<file path="src/rtl/ofdm_rx_byte_packer.sv">
// ofdm_rx_byte_packer
//
// Purpose:
//   Last stage of the OFDM receive path. It takes the demodulated bit-pair
//   stream and packs every run of four pairs into one byte, MSB first. Each
//   packed byte carries a start-of-symbol marker. Packed bytes go into a
//   first-word-fall-through FIFO that is drained over a valid/ready
//   interface. The upstream path has no backpressure, so the packer never
//   stalls. If the FIFO is full, the byte is dropped and a sticky flag is
//   raised.
//
// Optional feature (macro RX_PACKER_STATS_EN):
//   When the macro is defined, the block adds the 16-bit saturating outputs
//   sym_count and drop_count. When it is undefined, those ports and counters
//   do not exist.
//
// Ports:
//   sys_clk            system clock, rising edge
//   sys_rst            asynchronous active-high reset
//   sys_init           synchronous flush of packer, FIFO and sticky flags
//   rx_rcv_data        demodulated bit pair
//   rx_rcv_data_valid  pair valid this cycle
//   rx_rcv_data_start  first pair of a symbol (qualified by valid)
//   out_data           FIFO head byte (0 when empty)
//   out_sof            FIFO head is the first byte of a symbol (0 when empty)
//   out_valid          FIFO head valid
//   out_ready          consumer accepts head
//   fill_level         FIFO occupancy, 0..fifo_depth_c
//   misalign_err       sticky: symbol start arrived with a partial byte pending
//   ovf_err            sticky: byte dropped on a full FIFO
//   clear_err          synchronous clear of both sticky flags
//   sym_count          (stats only) accepted symbol starts, saturating
//   drop_count         (stats only) dropped or discarded bytes, saturating

module ofdm_rx_byte_packer #(
    parameter int bits_per_sym_c = 2,
    parameter int fifo_depth_c   = 16,
    parameter int fill_width_c   = $clog2(fifo_depth_c) + 1
) (
    input  logic                      sys_clk,
    input  logic                      sys_rst,
    input  logic                      sys_init,
    input  logic [bits_per_sym_c-1:0] rx_rcv_data,
    input  logic                      rx_rcv_data_valid,
    input  logic                      rx_rcv_data_start,
    output logic [7:0]                out_data,
    output logic                      out_sof,
    output logic                      out_valid,
    input  logic                      out_ready,
    output logic [fill_width_c-1:0]   fill_level,
    output logic                      misalign_err,
    output logic                      ovf_err,
    input  logic                      clear_err
`ifdef RX_PACKER_STATS_EN
    ,
    output logic [15:0]               sym_count,
    output logic [15:0]               drop_count
`endif
);

    localparam int ptrWidth_c = $clog2(fifo_depth_c);
    localparam logic [fill_width_c-1:0] fillFull_c = fill_width_c'(fifo_depth_c);
    localparam logic [fill_width_c-1:0] fillOne_c  = fill_width_c'(1);
    localparam logic [ptrWidth_c-1:0]   ptrOne_c   = ptrWidth_c'(1);

    // Reject configurations the packing logic is not built for.
    if (bits_per_sym_c != 2) begin : g_badBitsPerSym
        $error("ofdm_rx_byte_packer: bits_per_sym_c must be 2");
    end
    if (fifo_depth_c < 4 || (fifo_depth_c & (fifo_depth_c - 1)) != 0) begin : g_badDepth
        $error("ofdm_rx_byte_packer: fifo_depth_c must be a power of 2 and at least 4");
    end

    typedef enum logic {
        IDLE,
        PACK
    } packState_e;

    packState_e        state_q;
    logic [1:0]        pairCount_q;
    logic [5:0]        acc_q;
    logic              sofPend_q;
    logic              pushValid_q;
    logic [7:0]        pushByte_q;
    logic              pushSof_q;
    logic              misalignErr_q;

    logic [8:0]                mem_q [fifo_depth_c];
    logic [ptrWidth_c-1:0]     wrPtr_q, wrPtr_d;
    logic [ptrWidth_c-1:0]     rdPtr_q, rdPtr_d;
    logic [fill_width_c-1:0]   fill_q, fill_d;
    logic                      ovfErr_q, ovfErr_d;

    logic startEvent;
    logic misalignEvent;
    logic headValid;
    logic popEvent;
    logic pushOk;
    logic dropEvent;

    // A start always opens a new symbol. It is a misalignment only if
    // pairs of an unfinished byte are still pending.
    assign startEvent    = !sys_init && rx_rcv_data_valid && rx_rcv_data_start;
    assign misalignEvent = startEvent && (state_q == PACK) && (pairCount_q != 2'd0);

    // FSM and packer. The completed byte is staged in pushByte_q/pushSof_q
    // for one clock, so the FIFO write happens one edge after the 4th pair.
    always_ff @(posedge sys_clk or posedge sys_rst) begin
        if (sys_rst) begin
            state_q       <= IDLE;
            pairCount_q   <= 2'd0;
            acc_q         <= 6'd0;
            sofPend_q     <= 1'b0;
            pushValid_q   <= 1'b0;
            pushByte_q    <= 8'd0;
            pushSof_q     <= 1'b0;
            misalignErr_q <= 1'b0;
        end else if (sys_init) begin
            state_q       <= IDLE;
            pairCount_q   <= 2'd0;
            acc_q         <= 6'd0;
            sofPend_q     <= 1'b0;
            pushValid_q   <= 1'b0;
            pushByte_q    <= 8'd0;
            pushSof_q     <= 1'b0;
            misalignErr_q <= 1'b0;
        end else begin
            pushValid_q <= 1'b0;
            if (misalignEvent) begin
                misalignErr_q <= 1'b1;
            end else if (clear_err) begin
                misalignErr_q <= 1'b0;
            end
            if (rx_rcv_data_valid) begin
                if (rx_rcv_data_start) begin
                    state_q     <= PACK;
                    pairCount_q <= 2'd1;
                    acc_q       <= {4'd0, rx_rcv_data};
                    sofPend_q   <= 1'b1;
                end else if (state_q == PACK) begin
                    if (pairCount_q == 2'd3) begin
                        pushValid_q <= 1'b1;
                        pushByte_q  <= {acc_q, rx_rcv_data};
                        pushSof_q   <= sofPend_q;
                        pairCount_q <= 2'd0;
                        acc_q       <= 6'd0;
                        sofPend_q   <= 1'b0;
                    end else begin
                        acc_q       <= {acc_q[3:0], rx_rcv_data};
                        pairCount_q <= pairCount_q + 2'd1;
                    end
                end
            end
        end
    end

    // A write is accepted if the FIFO has room, or if a pop frees a slot
    // at the same edge.
    assign headValid = (fill_q != '0);
    assign popEvent  = headValid && out_ready;
    assign pushOk    = pushValid_q && ((fill_q != fillFull_c) || popEvent);
    assign dropEvent = pushValid_q && !pushOk;

    // FIFO next-state: pointers wrap naturally because the depth is a
    // power of two. A simultaneous push and pop leaves the fill unchanged.
    always_comb begin
        wrPtr_d  = wrPtr_q;
        rdPtr_d  = rdPtr_q;
        fill_d   = fill_q;
        ovfErr_d = ovfErr_q;
        if (pushOk) begin
            wrPtr_d = wrPtr_q + ptrOne_c;
        end
        if (popEvent) begin
            rdPtr_d = rdPtr_q + ptrOne_c;
        end
        if (pushOk && !popEvent) begin
            fill_d = fill_q + fillOne_c;
        end else if (!pushOk && popEvent) begin
            fill_d = fill_q - fillOne_c;
        end
        if (dropEvent) begin
            ovfErr_d = 1'b1;
        end else if (clear_err) begin
            ovfErr_d = 1'b0;
        end
    end

    // FIFO control registers.
    always_ff @(posedge sys_clk or posedge sys_rst) begin
        if (sys_rst) begin
            wrPtr_q  <= '0;
            rdPtr_q  <= '0;
            fill_q   <= '0;
            ovfErr_q <= 1'b0;
        end else if (sys_init) begin
            wrPtr_q  <= '0;
            rdPtr_q  <= '0;
            fill_q   <= '0;
            ovfErr_q <= 1'b0;
        end else begin
            wrPtr_q  <= wrPtr_d;
            rdPtr_q  <= rdPtr_d;
            fill_q   <= fill_d;
            ovfErr_q <= ovfErr_d;
        end
    end

    // Storage array. It has no reset: the outputs are masked while the
    // FIFO is empty, so stale contents are never visible.
    always_ff @(posedge sys_clk) begin
        if (pushOk && !sys_init) begin
            mem_q[wrPtr_q] <= {pushSof_q, pushByte_q};
        end
    end

    assign out_valid    = headValid;
    assign out_data     = headValid ? mem_q[rdPtr_q][7:0] : 8'd0;
    assign out_sof      = headValid ? mem_q[rdPtr_q][8] : 1'b0;
    assign fill_level   = fill_q;
    assign misalign_err = misalignErr_q;
    assign ovf_err      = ovfErr_q;

`ifdef RX_PACKER_STATS_EN
    logic [15:0] symCount_q;
    logic [15:0] dropCount_q;
    logic [1:0]  dropInc;
    logic [16:0] dropSum;

    // An overflow drop and a misalignment discard can occur in the same
    // cycle, so drop_count may advance by two.
    assign dropInc = {1'b0, misalignEvent} + {1'b0, dropEvent};
    assign dropSum = {1'b0, dropCount_q} + {15'd0, dropInc};

    // Saturating statistics counters.
    always_ff @(posedge sys_clk or posedge sys_rst) begin
        if (sys_rst) begin
            symCount_q  <= 16'd0;
            dropCount_q <= 16'd0;
        end else if (sys_init || clear_err) begin
            symCount_q  <= 16'd0;
            dropCount_q <= 16'd0;
        end else begin
            if (startEvent && symCount_q != 16'hFFFF) begin
                symCount_q <= symCount_q + 16'd1;
            end
            dropCount_q <= dropSum[16] ? 16'hFFFF : dropSum[15:0];
        end
    end

    assign sym_count  = symCount_q;
    assign drop_count = dropCount_q;
`endif

endmodule
</file>
<file path="config.mk">
export PLATFORM = ihp-sg13g2
export DESIGN_NAME = ofdm_rx_byte_packer
export DESIGN_NICKNAME = d
export VERILOG_FILES = /design/src/rtl/ofdm_rx_byte_packer.sv
export SDC_FILE = /design/constraint.sdc
export NUM_CORES = 1
export LEC_CHECK = 0
export ABC_AREA = 1
export BUFFER_PORTS_ARGS = -buffer_cell sg13g2_buf_4
export CORE_MARGIN = 20
export CORE_UTILIZATION = 30
export CTS_CLUSTER_DIAMETER = 30
export DETAILED_ROUTE_END_ITERATION = 7
export SKIP_LAST_GASP = 1
export SYNTH_ARGS = -nofsm -noshare
export SYNTH_HDL_FRONTEND = slang
export SYNTH_SLANG_ARGS = --single-unit
export TNS_END_PERCENT = 10
</file>
<file path="constraint.sdc">
create_clock -name sys_clk -period 1.28 [get_ports sys_clk]
set_input_delay 0.192 -clock sys_clk [delete_from_list [all_inputs] [get_ports sys_clk]]
set_output_delay 0.192 -clock sys_clk [all_outputs]
set_load 0.02 [all_outputs]
</file>
==> results.md, run 1 <==
* Outcome: finished with violations
* Failing checks: fanout limit, setup timing
* Syn_area_per_cell at around 17 µm²
* Peak supply drop at around 10 mV
* Pins over their fanout limit at 1
* Total global-route track usage at ~5.7%
* Max Slew Vio Count at 0
* Dpl hpwl at approximately 22 mm
* Critical path class: flop to output pin
* Die Wd at approximately 270 µm
* Worst path slowest cell: dfrbpq_2
* H-tree Lvls at 5
* Sink Count at roughly 180
* Total gr overflow at 0
* Routability cong. at 0.471
* Hold Path Cell Cnt at 3
* Core Region at roughly 49000 µm²
* Vias at between 7k and 8k
* Psw at approximately 2700 µW
* Cells after DPL at approximately 1.2k
* Clk pwr share at 37.3%
* CP required at 1.09 ns
* Final Cycle Share at 125%
* Worst-Margin Slew at between 0.2 and 0.3 ns
* Rel. slew slack at about nine tenths
* Worst EP arrival at roughly 1.4 ns
* Prevailing post-synth register cell: dfrbpq_1
* CTS clk-pin slew, worst paths at ~0.030 ns
* Final TNS setup at -2.95 ns
* Max-cap check violation count at 0
* Die ar. at just over 70000 µm²
* CTS buffer count at 49
* Final net count at 1247
* Diodes inserted at 0
* Comb pwr share at between 10% and 20%
* Post-synthesis cell type count at 29
* Switch share at a little under a fifth
* Floorplan row count at 58
* Die H at roughly 270 µm
* Clk_skew at ~0.016 ns
* Largest net degree at the start of global routing at 17
* Leak Pwr at roughly 2.0 µW
* Input/output buffers at 25
* WL/cell at 24.1 µm
* YS warnings at 1
* Fill cells at just over 3k
* Internal power at 12200 µW
* Max clock buf depth at 3
* Sequential share of the synthesized area at 57.6%
* HP Start: rx_rcv_data_valid
* Power density cells at 754 nW/µm²
* Final Setup Violations at 27
* Post-Place Worst Slack at -0.170 ns
* Crit. End Element: output pin
* P&R area growth vs syn at 30.1%
* DRT Pass-1 Iters at 6
* Reg2reg start: fill_level[4]
* Synthesized flop and latch total at around 180
* Root Buffer: buf_8
* Tap cell count at 0
* Endpoint, Worst Hold: sofPend_q
* IO Count at 26
* Synth Instances at approximately 900
* Tot Pwr at around 15000 µW
* Fin. Hold Viols at 0
* Final ANT Viol Nets at 0
* Starting DRC count in detailed routing at 240
* Post-Syn Area at roughly 15000 µm²
* Delay of the slowest cell on the worst path at ~0.21 ns
* RSZ-0062 raised after global routing: yes
* Initial Utilization at between 30 and 40%
* Cell chain of the critical path: nor2_2, buf_8, buf_16, a22oi_1, nand3_1, a21oi_2, nor3_2, buf_4
* Initial antenna violation count at 0
* Final cell count without fillers at approximately 1.2k
* Global-route wire length before repair at 47.1 mm
* Ratio of cells with drive above 1 in the final layout at 18.3%
* R2r setup slk at -0.05 ns
* Final worst setup slack at -0.322 ns
* HP Class: input pin to flop
* CP Max Fanout at 7
* Highest Clock Rate at around 0.62 GHz
* Worst reg-to-reg path cell count at 13
* Via density at approximately 5.6
* Setup crit start kind: flop
* CTS tree: done
* Clock latency on the worst-skew pair at roughly 0.38 ns
* Detailed Route WL at 30.1 mm
* Reg-to-Reg End: mem_q[7][5]
* Final min period at 1.60 ns
* Sequential Power Share at between 50% and 60%
* Number of global-route vias before repair at between 7k and 8k
* Post-route DRC violation count at 0
[area by class of cell]
cell class	instances	area [µm²]	area share, %
timing repair buffer	211	2780	14.0
sequential	179	8770	44.3
clock inverter	13	70.8	0.357
inverter	43	270	1.36
multi-input combinational	610	5380	27.1
tie	144	1050	5.27
clock buffer	49	1500	7.59
[how the worst max path moves through the flow]
stage | from | end | slack, ns | depth (start not counted)
2_1_floorplan | fill_level[0] | mem_q[13][7] | 0.03 | 13
5_1_grt | rdPtr_q[1] | out_data[5] | -0.43 | 10
3_5_place_dp | rdPtr_q[0] | out_data[6] | -0.17 | 11
6_report | rdPtr_q[1] | out_data[6] | -0.32 | 8
3_3_place_gp | rdPtr_q[0] | out_data[6] | -0.11 | 11
4_1_cts | rdPtr_q[0] | out_data[7] | -0.38 | 11
[synth_stat cells (all sizes together) (2+ instances only)]
master,count,share of area [%]
nand2,233,11
dfrbpq,179,58
o21ai,168,10
a21oi,65,3.9
buf,65,6.5
nand3,47,2.8
inv,43,1.7
a22oi,38,2.7
nor2,27,1.4
nor3,17,1.2
nor2b,5,0.35
nand4,3,0.21
and2,2,0.12
nand2b,2,0.12
[logic make-up after synthesis]
logic type / Yosys count / synth area share [%]
AOI/OAI and AO/OA: 272 / 16.7
buffers and inverters: 108 / 8.16
DFF: 179 / 57.6
other: 1 / 0.0476
and+or+nand+nor: 338 / 17.5
[per-stage QoR]
step                instance area [µm²]  utilization (%)  hold slack, ns
finish                            19800             40.2          0.0287
global route                      19800             40.2          0.0267
CTS                               19500             39.5        0.000360
detailed placement                17700             35.9           0.280
global placement                  17700             35.9           0.276
floorplan                         16300                -           0.266
[sequential cells by signal, indices dropped and copies added (netlist names)]
register,cells
mem_q,144
pushByte_q,8
acc_q,6
fill_level,5
rdPtr_q,4
wrPtr_q,4
pairCount_q,2
misalign_err,1
ovf_err,1
pushSof_q,1
pushValid_q,1
sofPend_q,1
state_q,1
[placed cells by master, fill, tap and decap left out, types with 23 or more instances in the layout]
| cell | n |
|---|---|
| buf_8 | 77 |
| buf_1 | 86 |
| buf_4 | 53 |
| a22oi_1 | 38 |
| o21ai_1 | 168 |
| nand2_1 | 220 |
| nand3_1 | 47 |
| inv_1 | 48 |
| a21oi_1 | 52 |
| dfrbpq_1 | 176 |
| tiehi | 144 |
| buf_2 | 23 |
[critical path, delay by kind of cell, from the launching register on]
kind	cells	cell delay, ns
compound gates	2	0.16
buf+inv	3	0.34
flops	1	0.21
simple gates	3	0.33
[power groups by stage]
stage | Combinational (µW) | Clock (µW) | Sequential (µW)
6_report | 1590 | 5570 | 7790
5_1_grt | 1730 | 5900 | 7790
4_1_cts | 1440 | 5630 | 7780
3_5_place_dp | 1360 | 0 | 7840
3_3_place_gp | 1340 | 0 | 7840
2_1_floorplan | 589 | 0 | 7890
[routing by layer]
| layer | share of wire [%] | up-vias | wire (µm) | track usage, % |
|---|---|---|---|---|
| Metal1 | - | 3725 | - | - |
| Metal2 | 53 | 3200 | 15900 | 13.7 |
| Metal3 | 45 | 108 | 13500 | 9.71 |
| Metal4 | 2.3 | 0 | 679 | 0 |
| Metal5 | 0 | - | 0 | 0 |
[timing repair]
action | 4_1_cts | 5_1_grt
hold endpoints to repair | 6 | 0
gates resized for setup | 28 | 36
pin swaps | 9 | 23
setup buffers | 4 | 12
hold buffers | 3 | 0
setup endpoints to repair | 29 | 134
(Power assumes the default switching activity.)
==> inputs of run 2 (changes only) <==
Settings changed: CTS_BUF_LIST from default to sg13g2_buf_2.
==> run 2 against run 1 <==
  * The run still ends with fanout limit, setup timing unresolved
  * Critical path depth is the same
  * Global-route usage barely moved
  * Design area down 4.9%
  * Cell count increased by 0.32%
  * Utilization shrank 2.0 points
  * Total power is 23% lower
  * Via count about the same
  * Fmax is 5.7% lower
  * Worst setup slack got worse by 0.097 ns
  * Critical path type unchanged
  * Largest cell class unchanged
==> results.md, run 2 (synthesized netlist as in run 1, its figures left out) <==
* CTS clk-pin slew, worst paths at ~0.07 ns
* Fin. Hold Viols at 0
* Largest registers: mem_q (144), pushByte_q (8), acc_q (6)
* Internal power at ~9000 µW
* Pins over their fanout limit at 1
* Final Setup Violations at 39
* Register name with the most flops: mem_q
* Diodes inserted at 0
* Total gr overflow at 0
* Sequential Power Share at between 60% and 70%
* Final net count at approximately 1.3k
* Post-route DRC violation count at 0
* Worst EP arrival at around 1.5 ns
* R2r setup slk at -0.04 ns
* Die Wd at about 270 µm
* Clock latency on the worst-skew pair at about 0.46 ns
* IO Count at 26
* Floorplan row count at slightly below 60
* Routability cong. at 0.471
* Number of flip-flops in the largest register at around 140
* Critical path class: flop to output pin
* Ratio of cells with drive above 1 in the final layout at a little under a fifth
* Metal2 wire length at approximately 16 mm
* Switch share at around 20%
* Via density at 5.61
* Final hold slack at 0.0825 ns
* P&R area growth vs syn at 23.7%
* Largest net degree at the start of global routing at 17
* Max clock buf depth at 3
* Most frequent cells in the layout: nand2_1, dfrbpq_1, o21ai_1
* Initial antenna violation count at 1
* RSZ-0062 raised after global routing: yes
* HP Class: input pin to flop
* Final TNS setup at -4.04 ns
* Setup crit start kind: flop
* Delay of the slowest cell on the worst path at 0.24 ns
* CP required at roughly 1.1 ns
* CTS tree: done
* Peak supply drop at between 20 and 30 mV
* Sink Count at between 150 and 200
* Hold Path Cell Cnt at 4
* Global-route wire length before repair at 46.9 mm
* Final min period at roughly 1.7 ns
* Final Cycle Share at 133%
* Die H at approximately 270 µm
* Detailed Route WL at just under 30 mm
* Total global-route track usage at 5.70%
* Cell chain of the critical path: nor2_2, buf_8, buf_2, a22oi_1, nand3_1, a21oi_1, nor3_2, buf_4
* Worst reg-to-reg path cell count at 13
* Failing checks: fanout limit, setup timing
* Worst-Margin Slew at about 0.28 ns
* H-tree Lvls at 5
* Highest Clock Rate at approximately 0.59 GHz
* Number of global-route vias before repair at 7288
* Dpl hpwl at between 20 and 25 mm
* CP Max Fanout at 8
* Comb pwr share at 14.1%
* WL Metal3 at roughly 13 mm
* Psw at roughly 2300 µW
* Leak Pwr at roughly 2.0 µW
* Input/output buffers at 25
* Starting DRC count in detailed routing at 250
* Clk pwr share at around a fifth
* Commonest non-fill, non-tap cell in the layout: nand2_1
* Core Region at just under 50000 µm²
* Outcome: finished with violations
* Power density cells at 608 nW/µm²
* Max Slew Vio Count at 0
* Clk_skew at 0.0236 ns
* Max-cap check violation count at 0
* Initial Utilization at 30.9%
* CTS buffer count at a little under 50
* DRT Pass-1 Iters at 4
* Rel. slew slack at about nine tenths
* Final ANT Viol Nets at 0
* Final worst setup slack at -0.419 ns
* WL/cell at between 20 and 25 µm
* Root Buffer: buf_2
* Worst path slowest cell: dfrbpq_2
* Vias at roughly 7.0k
* Die ar. at between 70000 and 80000 µm²
* Crit. End Element: output pin
* Tap cell count at 0
* Routed Metal4 length at slightly below 600 µm
-- run 2: timing repair --
item | CTS | global route
setup endpoints to repair | 52 | 154
cloned | 0 | 0
pin swaps | 17 | 15
setup buffers | 8 | 7
hold endpoints to repair | 9 | 0
gates resized for setup | 39 | 29
hold buffers | 8 | 0
-- run 2: worst max-delay path, delay by kind of cell, from the launching register on --
family | cells | cell delay [ns]
simple gates | 3 | 0.32
buf+inv | 3 | 0.26
flops | 1 | 0.24
compound gates | 2 | 0.23
-- run 2: power by group through the flow --
stage | registers [µW] | clock network, µW | logic, µW
after global routing | 7690 | 2420 | 1770
final | 7710 | 2130 | 1620
after detailed placement | 7840 | 0 | 1360
after floorplan | 7890 | 0 | 589
after CTS | 7690 | 2180 | 1520
after global placement | 7840 | 0 | 1340
-- run 2: worst paths after layout --
kind,from,end
max,rdPtr_q[0],out_data[4]
min,out_ready,rdPtr_q[0]
max reg2reg,fill_level[4],mem_q[14][5]
min reg2reg,mem_q[7][4],mem_q[7][4]
max in group asynchronous,sys_rst,fill_level[3]
min in group asynchronous,sys_rst,pairCount_q[0]
-- run 2: layout make-up --
cell class	count	area, µm²
multi-input cells	610	5370
tie cells	144	1050
repair buffers	215	2860
clock inverters	13	70.8
flip-flops and latches	179	8780
clock buffers	49	445
fillers	3144	30500
inverters	43	270
-- run 2: layer usage --
metal / vias to the layer above / GRT usage, % / share of wire [%]
Metal1: 3722 / - / -
Metal2: 3212 / 13.7 / 53
Metal3: 99 / 9.49 / 45
Metal4: 2 / 0.0247 / 2.0
Metal5: - / 0 / 0.047
-- run 2: through the flow --
stage | util, % | power [µW] | setup WS (ns) | instance area [µm²] | cells
finish | 38.2 | 11500 | -0.419 | 18800 | 1253
global route | 38.2 | 11900 | -0.572 | 18800 | 1253
CTS | 37.8 | 11400 | -0.437 | 18600 | 1247
detailed placement | 35.9 | 9200 | -0.170 | 17700 | 1171
global placement | 35.9 | 9180 | -0.113 | 17700 | 1171
floorplan | - | 8470 | 0.0335 | 16300 | 1041
==> inputs of run 3 (changes only) <==
Settings changed: TNS_END_PERCENT 10 to 100.
==> run 3 against run 2 <==
  * The flow still finishes with violations (fanout limit, setup timing)
  * Sequential power barely moved
  * Global-route usage barely moved
  * Design area rose by 6.8%
  * Utilization rose by 2.6 points
  * Via count rose by 1.5%
  * Flip-flop and latch count did not move
  * Worst setup slack improved by 0.0021 ns
  * Fmax rose by 0.12%
==> results.md, run 3 (synthesized netlist as in run 1, its figures left out) <==
* Outcome: finished with violations
* Failing checks: fanout limit, setup timing
* Max-cap check violation count at 0
* Delay of the slowest cell on the worst path at approximately 0.24 ns
* CTS buffer count at 49
* Power density cells at about 570 nW/µm²
* Number of global-route vias before repair at about 7.3k
* CP required at 1.09 ns
* HP Class: input pin to flop
* Commonest non-fill, non-tap cell in the layout: nand2_1
* Max Slew Vio Count at 0
* Cell chain of the critical path: nor2_2, buf_8, buf_2, a22oi_1, nand3_1, a21oi_1, nor3_2, buf_4
* Core Region at 49400 µm²
* Total gr overflow at 0
* CTS tree: done
* R2r setup slk at -0.08 ns
* Crit path to: out_data[4]
* Initial Utilization at between 30% and 40%
* Vias at slightly above 7k
* WL/cell at between 20 and 25 µm
* Tap cell count at 0
* Fill cells at between 3k and 4k
* Routability cong. at approximately 0.47
* Peak supply drop at 12.5 mV
* Setup crit start kind: flop
* Worst path slowest cell: dfrbpq_2
* Floorplan row count at slightly below 60
* Rel. slew slack at slightly below 90%
* Post-route DRC violation count at 0
* Sequential Power Share at ~67%
* Most frequent cells in the layout: nand2_1, dfrbpq_1, o21ai_1
* Ratio of cells with drive above 1 in the final layout at a little under a quarter
* Critical path class: flop to output pin
* Reg2reg start: fill_level[4]
* Crit path depth at 8
* Starting DRC count in detailed routing at 331
* Final ANT Viol Nets at 0
* Total global-route track usage at 5.72%
* Dpl hpwl at between 20 and 25 mm
* Number of flip-flops in the largest register at 144
* Register name with the most flops: mem_q
* Final worst setup slack at -0.417 ns
* Switch share at about a fifth
* Clk pwr share at about a fifth
* Initial antenna violation count at 1
* Global-route wire length before repair at approximately 47 mm
* Die ar. at just over 70000 µm²
* Final net count at between 1k and 1.5k
* CP Max Fanout at 8
* Pins over their fanout limit at 1
* Worst-Margin Slew at 0.314 ns
* Detailed Route WL at slightly above 30 mm
* Max clock buf depth at 3
* Comb pwr share at ~14%
* Via density at about 5.6
* Fin. Hold Viols at 0
* Psw at 2290 µW
* CTS clk-pin slew, worst paths at 0.06 ns
* H-tree Lvls at 5
* Highest Clock Rate at roughly 0.59 GHz
* Largest net degree at the start of global routing at 17
* Clock latency on the worst-skew pair at 0.46 ns
* Die H at ~270 µm
* Final min period at about 1.7 ns
* Reg-to-Reg End: mem_q[7][5]
* Final Setup Violations at 80
* CP delay by family, top: simple AND/OR/NAND/NOR gates
* Die Wd at around 270 µm
* Worst reg-to-reg path cell count at 13
* IO Count at 26
* Critical Path Start: rdPtr_q[0]
* Internal power at slightly above 9000 µW
* DRT Pass-1 Iters at 4
* Fin util at 40.8%
* RSZ-0062 raised after global routing: yes
* Leak Pwr at 1.95 µW
* Worst Path Buf+Inv at 3
* Input/output buffers at 25
* Sink Count at 179
* Final TNS setup at -5.33 ns
* Worst EP arrival at 1.50 ns
* Root Buffer: buf_2
* P&R area growth vs syn at 32.2%
* Diodes inserted at 0
* Clk_skew at between 0.015 and 0.02 ns
* Crit. End Element: output pin
* Final Cycle Share at 133%
* Largest registers: mem_q (144), pushByte_q (8), acc_q (6)
[run 3: area by class of cell]
type	count	area [µm²]	area share (%)
Sequential cell	179	8780	43.6
Multi-Input combinational cell	610	5500	27.3
Timing Repair Buffer	229	4030	20.0
Tie cell	144	1050	5.19
Clock buffer	49	445	2.21
Inverter	43	270	1.34
Clock inverter	13	70.8	0.351
[run 3: timing repair]
| action | 4_1_cts | 5_1_grt |
|---|---|---|
| endpoints found under the hold margin | 9 | 0 |
| gates resized for setup | 58 | 134 |
| setup buffers | 10 | 20 |
| hold buffers | 8 | 0 |
| pin swaps | 20 | 23 |
| setup endpoints to repair | 52 | 153 |
[run 3: tightest hold or removal path, stage by stage]
cell	delay [ns]
buf_4	0.06
buf_1	0.08
a21oi_1	0.12
nor3_1	0.05
[run 3: power groups by stage]
stage                     Combinational, µW  Sequential, µW  Clock (µW)
after floorplan                         589            7890           0
after global placement                 1340            7840           0
after detailed placement               1360            7840           0
after CTS                              1520            7690        2180
after global routing                   1760            7690        2430
final                                  1630            7710        2150
[run 3: worst min-delay path by stage]
stage / startpoint / endpoint / slack (ns) / cells past startpoint
finish: out_ready / rdPtr_q[0] / 0.09 / 4
global route: out_ready / rdPtr_q[0] / 0.02 / 4
CTS: out_ready / rdPtr_q[0] / 0.08 / 4
detailed placement: mem_q[7][0] / mem_q[7][0] / 0.28 / 2
global placement: mem_q[14][6] / mem_q[14][6] / 0.28 / 2
floorplan: mem_q[14][7] / mem_q[14][7] / 0.27 / 2
[run 3: per-stage QoR]
step / power [µW] / instance area (µm²) / setup WS (ns) / instances / hold WS [ns]
floorplan: 8470 / 16300 / 0.0335 / 1041 / 0.266
global placement: 9180 / 17700 / -0.113 / 1171 / 0.276
detailed placement: 9200 / 17700 / -0.170 / 1171 / 0.280
CTS: 11400 / 18800 / -0.437 / 1249 / 0.0805
global route: 11900 / 20100 / -0.588 / 1267 / 0.0158
finish: 11500 / 20100 / -0.417 / 1267 / 0.0863
[run 3: routing by layer]
| layer | track usage [%] | up-vias | wire [µm] |
|---|---|---|---|
| Metal3 | 9.52 | 140 | 13700 |
| Metal1 | - | 3757 | - |
| Metal5 | 0 | - | 14 |
| Metal4 | 0.0247 | 2 | 780 |
| Metal2 | 13.8 | 3245 | 16600 |
